`src/rtl/win_pkg.sv`:
```
// Shared types for the win-check sequencer.
// Direction codes, FSM states and cell encodings.
package win_pkg;

  localparam logic [1:0] DIR_H  = 2'd0;
  localparam logic [1:0] DIR_V  = 2'd1;
  localparam logic [1:0] DIR_L1 = 2'd2;
  localparam logic [1:0] DIR_L2 = 2'd3;

  localparam logic [1:0] EMPTY = 2'd0;

  typedef enum logic [2:0] {
    IDLE,
    CLEAR,
    LAUNCH,
    RUN,
    FINISH
  } state_e;

  function automatic logic [3:0] dir_onehot(
    input logic [1:0] d
  );
    return 4'b0001 << d;
  endfunction

endpackage

```
`src/rtl/win_check_sequencer_seq_timer.sv`:
```
// Saturating up-counter with clear and terminal-count compare.
// Shared between the clear hold and the checker watchdog.
module seq_timer #(
  parameter int W = 7
) (
  input  logic         clk,
  input  logic         reset,
  input  logic         clr_i,
  input  logic         en_i,
  input  logic [W-1:0] lim_i,
  output logic         tc_o
);

  logic [W-1:0] cnt_q, cnt_d;

  always_comb begin
    cnt_d = cnt_q;
    if (clr_i) begin
      cnt_d = '0;
    end else if (en_i && (cnt_q != '1)) begin
      cnt_d = cnt_q + 1'b1;
    end
  end

  always_ff @(posedge clk or negedge reset) begin
    if (!reset) begin
      cnt_q <= '0;
    end else begin
      cnt_q <= cnt_d;
    end
  end

  assign tc_o = (cnt_q == lim_i);

endmodule

```
`src/rtl/win_check_sequencer.sv`:
```
// Sequences the four direction checkers over one shared
// board read port and reports win / winning direction.
module win_check_sequencer
  import win_pkg::*;
#(
  parameter int TIMEOUT    = 64,
  parameter int CLR_CYCLES = 2
) (
  input  logic        clk,
  input  logic        reset,
  input  logic        start,
  input  logic [7:0]  pointer,
  input  logic [1:0]  chess,
  output logic        busy,
  output logic        done,
  output logic        win,
  output logic [1:0]  win_dir,
  output logic        timeout_err,
  output logic [7:0]  mem_addr,
  input  logic [1:0]  mem_data,
  output logic        chk_reset,
  output logic [3:0]  chk_active,
  output logic [7:0]  chk_pointer,
  output logic [1:0]  chk_chess,
  input  logic [31:0] chk_addr,
  output logic [1:0]  chk_currstate,
  input  logic [3:0]  chk_success,
  input  logic [3:0]  chk_fail
);

  localparam int TW = $clog2(TIMEOUT + 1);
  localparam logic [TW-1:0] CLR_LIM = TW'(CLR_CYCLES - 1);
  localparam logic [TW-1:0] RUN_LIM = TW'(TIMEOUT - 1);

  state_e      state_q, state_d;
  logic [1:0]  dir_q, dir_d;
  logic        win_q, win_d;
  logic [1:0]  wdir_q, wdir_d;
  logic        terr_q, terr_d;
  logic [7:0]  ptr_q, ptr_d;
  logic [1:0]  chess_q, chess_d;

  logic          tmr_clr;
  logic          tmr_en;
  logic          tmr_tc;
  logic [TW-1:0] tmr_lim;

  // Any state change restarts the count, so each CLEAR and
  // RUN phase begins from zero.
  assign tmr_clr = (state_d != state_q);
  assign tmr_en  = (state_q == CLEAR) || (state_q == RUN);
  assign tmr_lim = (state_q == CLEAR) ? CLR_LIM : RUN_LIM;

  seq_timer #(
    .W (TW)
  ) u_timer (
    .clk   (clk),
    .reset (reset),
    .clr_i (tmr_clr),
    .en_i  (tmr_en),
    .lim_i (tmr_lim),
    .tc_o  (tmr_tc)
  );

  always_comb begin
    state_d = state_q;
    dir_d   = dir_q;
    win_d   = win_q;
    wdir_d  = wdir_q;
    terr_d  = terr_q;
    ptr_d   = ptr_q;
    chess_d = chess_q;
    unique case (state_q)
      IDLE: begin
        if (start) begin
          ptr_d   = pointer;
          chess_d = chess;
          win_d   = 1'b0;
          wdir_d  = DIR_H;
          terr_d  = 1'b0;
          dir_d   = DIR_H;
          state_d = (chess == EMPTY) ? FINISH : CLEAR;
        end
      end
      CLEAR: begin
        if (tmr_tc) state_d = LAUNCH;
      end
      LAUNCH: begin
        state_d = RUN;
      end
      RUN: begin
        if (chk_success[dir_q]) begin
          win_d   = 1'b1;
          wdir_d  = dir_q;
          state_d = FINISH;
        end else if (chk_fail[dir_q] || tmr_tc) begin
          if (!chk_fail[dir_q]) terr_d = 1'b1;
          if (dir_q == DIR_L2) begin
            state_d = FINISH;
          end else begin
            dir_d   = dir_q + 2'd1;
            state_d = CLEAR;
          end
        end
      end
      FINISH: begin
        state_d = IDLE;
      end
      default: begin
        state_d = IDLE;
      end
    endcase
  end

  always_ff @(posedge clk or negedge reset) begin
    if (!reset) begin
      state_q <= IDLE;
      dir_q   <= DIR_H;
      win_q   <= 1'b0;
      wdir_q  <= DIR_H;
      terr_q  <= 1'b0;
      ptr_q   <= '0;
      chess_q <= EMPTY;
    end else begin
      state_q <= state_d;
      dir_q   <= dir_d;
      win_q   <= win_d;
      wdir_q  <= wdir_d;
      terr_q  <= terr_d;
      ptr_q   <= ptr_d;
      chess_q <= chess_d;
    end
  end

  logic scanning;
  assign scanning = (state_q == LAUNCH) || (state_q == RUN);

  assign busy        = (state_q == CLEAR) || scanning;
  assign done        = (state_q == FINISH);
  assign chk_reset   = !scanning;
  assign chk_active  = (state_q == LAUNCH) ? dir_onehot(dir_q) : 4'b0;
  assign mem_addr    = scanning ? chk_addr[{dir_q, 3'b000} +: 8] : 8'h00;
  assign chk_pointer = ptr_q;
  assign chk_chess   = chess_q;
  assign chk_currstate = mem_data;
  assign win         = win_q;
  assign win_dir     = wdir_q;
  assign timeout_err = terr_q;

endmodule

```
`config.mk`:
```
export PLATFORM = asap7
export DESIGN_NAME = win_check_sequencer
export DESIGN_NICKNAME = d
export VERILOG_FILES = /design/src/rtl/win_pkg.sv /design/src/rtl/win_check_sequencer_seq_timer.sv /design/src/rtl/win_check_sequencer.sv
export SDC_FILE = /design/constraint.sdc
export NUM_CORES = 1
export LEC_CHECK = 0
export BUFFER_PORTS_ARGS = -buffer_cell BUFx4_ASAP7_75t_R
export CORE_ASPECT_RATIO = 1.5
export CORE_MARGIN = 1.2
export CORE_UTILIZATION = 35
export CORNER = TC
export DETAILED_ROUTE_END_ITERATION = 8
export PLACE_DENSITY = 0.64
export SLEW_MARGIN = 5
export SYNTH_ARGS = -nofsm -noshare
export SYNTH_HDL_FRONTEND = slang
export SYNTH_HIERARCHICAL = 1
export SYNTH_MINIMUM_KEEP_SIZE = 0
export SYNTH_SLANG_ARGS = --single-unit
```
`constraint.sdc`:
```
# times in ps, capacitances in fF
create_clock -name clk -period 1370 [get_ports clk]
set_input_delay 68.5 -clock clk [delete_from_list [all_inputs] [get_ports clk]]
set_output_delay 68.5 -clock clk [all_outputs]
set_load 5 [all_outputs]
```
==> key figures <==
Floorplan
  – I/O Pins: 86
  – Starting Density: 36.1%
  – Core area: 82.5 µm²
  – Height of the chip: 13.7 µm
  – Row Count: 41
  – Die extent in x: 9.93 µm
  – Full die area: 136 µm²

Yosys
  – Synth warn: 33
  – Distinct cells, synth: 34
  – Syn_area_per_cell: 0.121 µm²
  – Synthesis-stage register bit count: 26
  – Post-Synthesis Cells: 245
  – Register area share after synthesis: 33.1%
  – Synthesized area: 29.7 µm²

Detailed routing
  – Wire per inst: 1.62 µm
  – Antenna viol nets, final: 0
  – Drt first pass iters: 4
  – DRC errors left: 0
  – Final wirelength: 674 µm
  – Vias: 2408
  – Initial drt markers: 40
  – Post-DR vias/cell: 5.80

Critical path
  – Startpoint class of the critical path: flip-flop
  – CP Class: reg2reg
  – Critical Path RT: 1420 ps
  – Crit path max fanout: 8
  – Crit path DAT: 547 ps
  – Critical Path End Type: flip-flop
  – R2r setup slk: 873 ps

Clock network
  – Max clock buf depth: 2
  – Clock sink count: 26
  – Clock transition at path regs: 30 ps
  – CTS root buf: BUFx4
  – PostCTS Resize Cnt: 0
  – Number of buffers created by CTS: 3
  – Clock Latency Late Sink: 55 ps
  – CTS tree: done
  – Post-CTS setup buffer count: 0
  – Post-CTS Hold Buffers: 0
  – H-tree levels: 1

Placed design
  – Input/output buffers: 81
  – Detail Placement HPWL: 541 µm
  – DP Area: 39.6 µm²
  – Placer Congestion: 0.510

GRT
  – All-Layer GR Usage: 5.95%
  – First-pass GRT wire length: 1.08 mm
  – Total grt overflow: 0
  – Vias in the first global route: 2358
  – Largest net degree at the start of global routing: 29

Finish
  – Most frequent cells in the layout: BUFx4, AO21x1, INVx1
  – Fin nets: 389
  – Share of layout cells above drive strength 1: 46.8%
  – Finished Cell Area: 40.0 µm²
  – Layout area overhead: 34.4%
  – Commonest non-fill, non-tap cell in the layout: BUFx4
  – Diode count: 0

STA
  – Final setup fails: 0
  – Total Negative Setup Slacks: 0 ps
  – Measured slew at the worst slew-check pin: 185 ps
  – Relative slew slack: 42.1%
  – Fin crit period: 497 ps
  – Final period util: 36.3%
  – RSZ-0062 raised after global routing: no
  – Slew Limit Fails: 0
  – Clock Skew: 3.44 ps
  – Fmax: 2.01 GHz
  – Fin. Hold Viols: 0

Power and ir drop
  – Clock power frac: 8.3%
  – Sw frac: 42.6%
  – P_leak: 33.0 nW
  – Peak VDD IR: 0.000824 V
  – Sw power: 0.0000587 W
  – Tot Pwr: 0.000138 W
  – Seq pwr share: 27.7%
  – Comb pwr share: 63.9%
  – P per Cell Area: 3450 nW/µm²
  – Int Pwr: 0.0000791 W

Status
  – Status: finished clean

Worst hold path
  – Hold WC Path Type: in2async

Run
  – MaxCap Viol Count: 0
-- final cells by class --
| class | count | area [µm²] |
|---|---|---|
| Multi-Input combinational cell | 163 | 16.5 |
| Tie cell | 28 | 1.22 |
| Fill cell | 477 | 42.5 |
| Timing Repair Buffer | 81 | 8.27 |
| Tap cell | 82 | 2.39 |
| Clock buffer | 3 | 0.306 |
| Clock inverter | 1 | 0.0729 |
| Inverter | 31 | 1.40 |
| Sequential cell | 26 | 9.86 |
-- worst max-delay path: stages (launching register included) --
cell and delay [ps]:
DFFASRHQNx1 85, INVx1 28, OR3x1 51, XOR2x2 42, AND4x1 31, AND4x1 41
INVx1 14, AND2x2 21, AO32x2 45, OA21x2 29, OAI22x1 15, OR3x2 35
INVx1 14, OA211x2 38
-- cells by family (layout without fill, tap and decap cells) --
kind of cell / Yosys count / after routing / share of synthesized area (%)
AND/OR/NAND/NOR: 84 / 84 / 25.7
AO/OA/AOI/OAI: 71 / 71 / 25.3
buffers and inverters: 53 / 116 / 11.1
flip-flops: 26 / 26 / 33.1
XOR/XNOR: 8 / 8 / 4.31
other: 3 / 28 / 0.441
-- worst paths after layout --
kind / startpoint / to / cells past startpoint
min in group clk: chess[1] / state_q[2] / 3
min reg2reg: chk_pointer[2] / chk_pointer[2] / 2
max: state_q[2] / u_timer/cnt_q[4] / 13
max in group asynchronous: reset / chk_pointer[3] / 1
min: reset / u_timer/cnt_q[0] / 1
max reg2reg: state_q[2] / u_timer/cnt_q[4] / 13
-- synthesized netlist by cell type (all sizes together) --
cell | n | area [µm²]
OAI22 | 1 | 0.146
NOR3 | 1 | 0.160
NOR2 | 6 | 0.525
AND3 | 17 | 1.49
AOI21 | 4 | 0.467
AOI221 | 2 | 0.408
OAI21 | 2 | 0.233
TIELO | 1 | 0.0437
OR4 | 6 | 0.642
AO33 | 1 | 0.146
NAND2 | 4 | 0.350
OA21 | 5 | 0.510
OA211 | 12 | 1.40
AO32 | 2 | 0.248
OR2 | 14 | 1.22
AOI22 | 1 | 0.146
AO21 | 39 | 3.43
XOR2 | 8 | 1.28
TIEHI | 2 | 0.0875
OA31 | 1 | 0.219
BUF | 22 | 1.90
INV | 31 | 1.40
AOI211 | 1 | 0.175
AND4 | 7 | 0.714
OR3 | 6 | 0.539
DFFASRHQN | 26 | 9.86
AND2 | 23 | 2.01
-- per-layer routing --
metal / routed length [µm] / vias to the layer above / global-route usage (%)
M5: 34 / 0 / 2.65
M6: 0 / 0 / 0
M4: 72 / 38 / 3.15
M3: 318 / 132 / 11.6
M2: 248 / 1264 / 11.8
M1: - / 974 / -
M7: 0 / - / 0
-- through the flow --
step	hold slack, ps	std cells	util (%)	setup WS [ps]
CTS	19.2	415	48.5	877
global placement	69.6	411	48.0	888
floorplan	47.3	270	-	895
finish	17.3	415	48.5	873
global route	17.4	415	48.5	859
detailed placement	69.7	411	48.0	880
-- power by group through the flow --
stage          logic (W)  clock network, W  registers (W)
6_report       0.0000882         0.0000115      0.0000382
5_1_grt        0.0000920         0.0000121      0.0000390
4_1_cts        0.0000886         0.0000115      0.0000384
3_5_place_dp   0.0000883                 0      0.0000390
3_3_place_gp   0.0000881                 0      0.0000389
2_1_floorplan  0.0000752                 0      0.0000349
-- registers in the layout (all words and copies together) (netlist names) --
| signal | cells |
|---|---|
| dir_q | 2 |
| chk_pointer | 8 |
| chk_chess | 2 |
| state_q | 3 |
| u_timer/cnt_q | 7 |
| win_dir | 2 |
| win | 1 |
| timeout_err | 1 |
(Power assumes the default switching activity.)
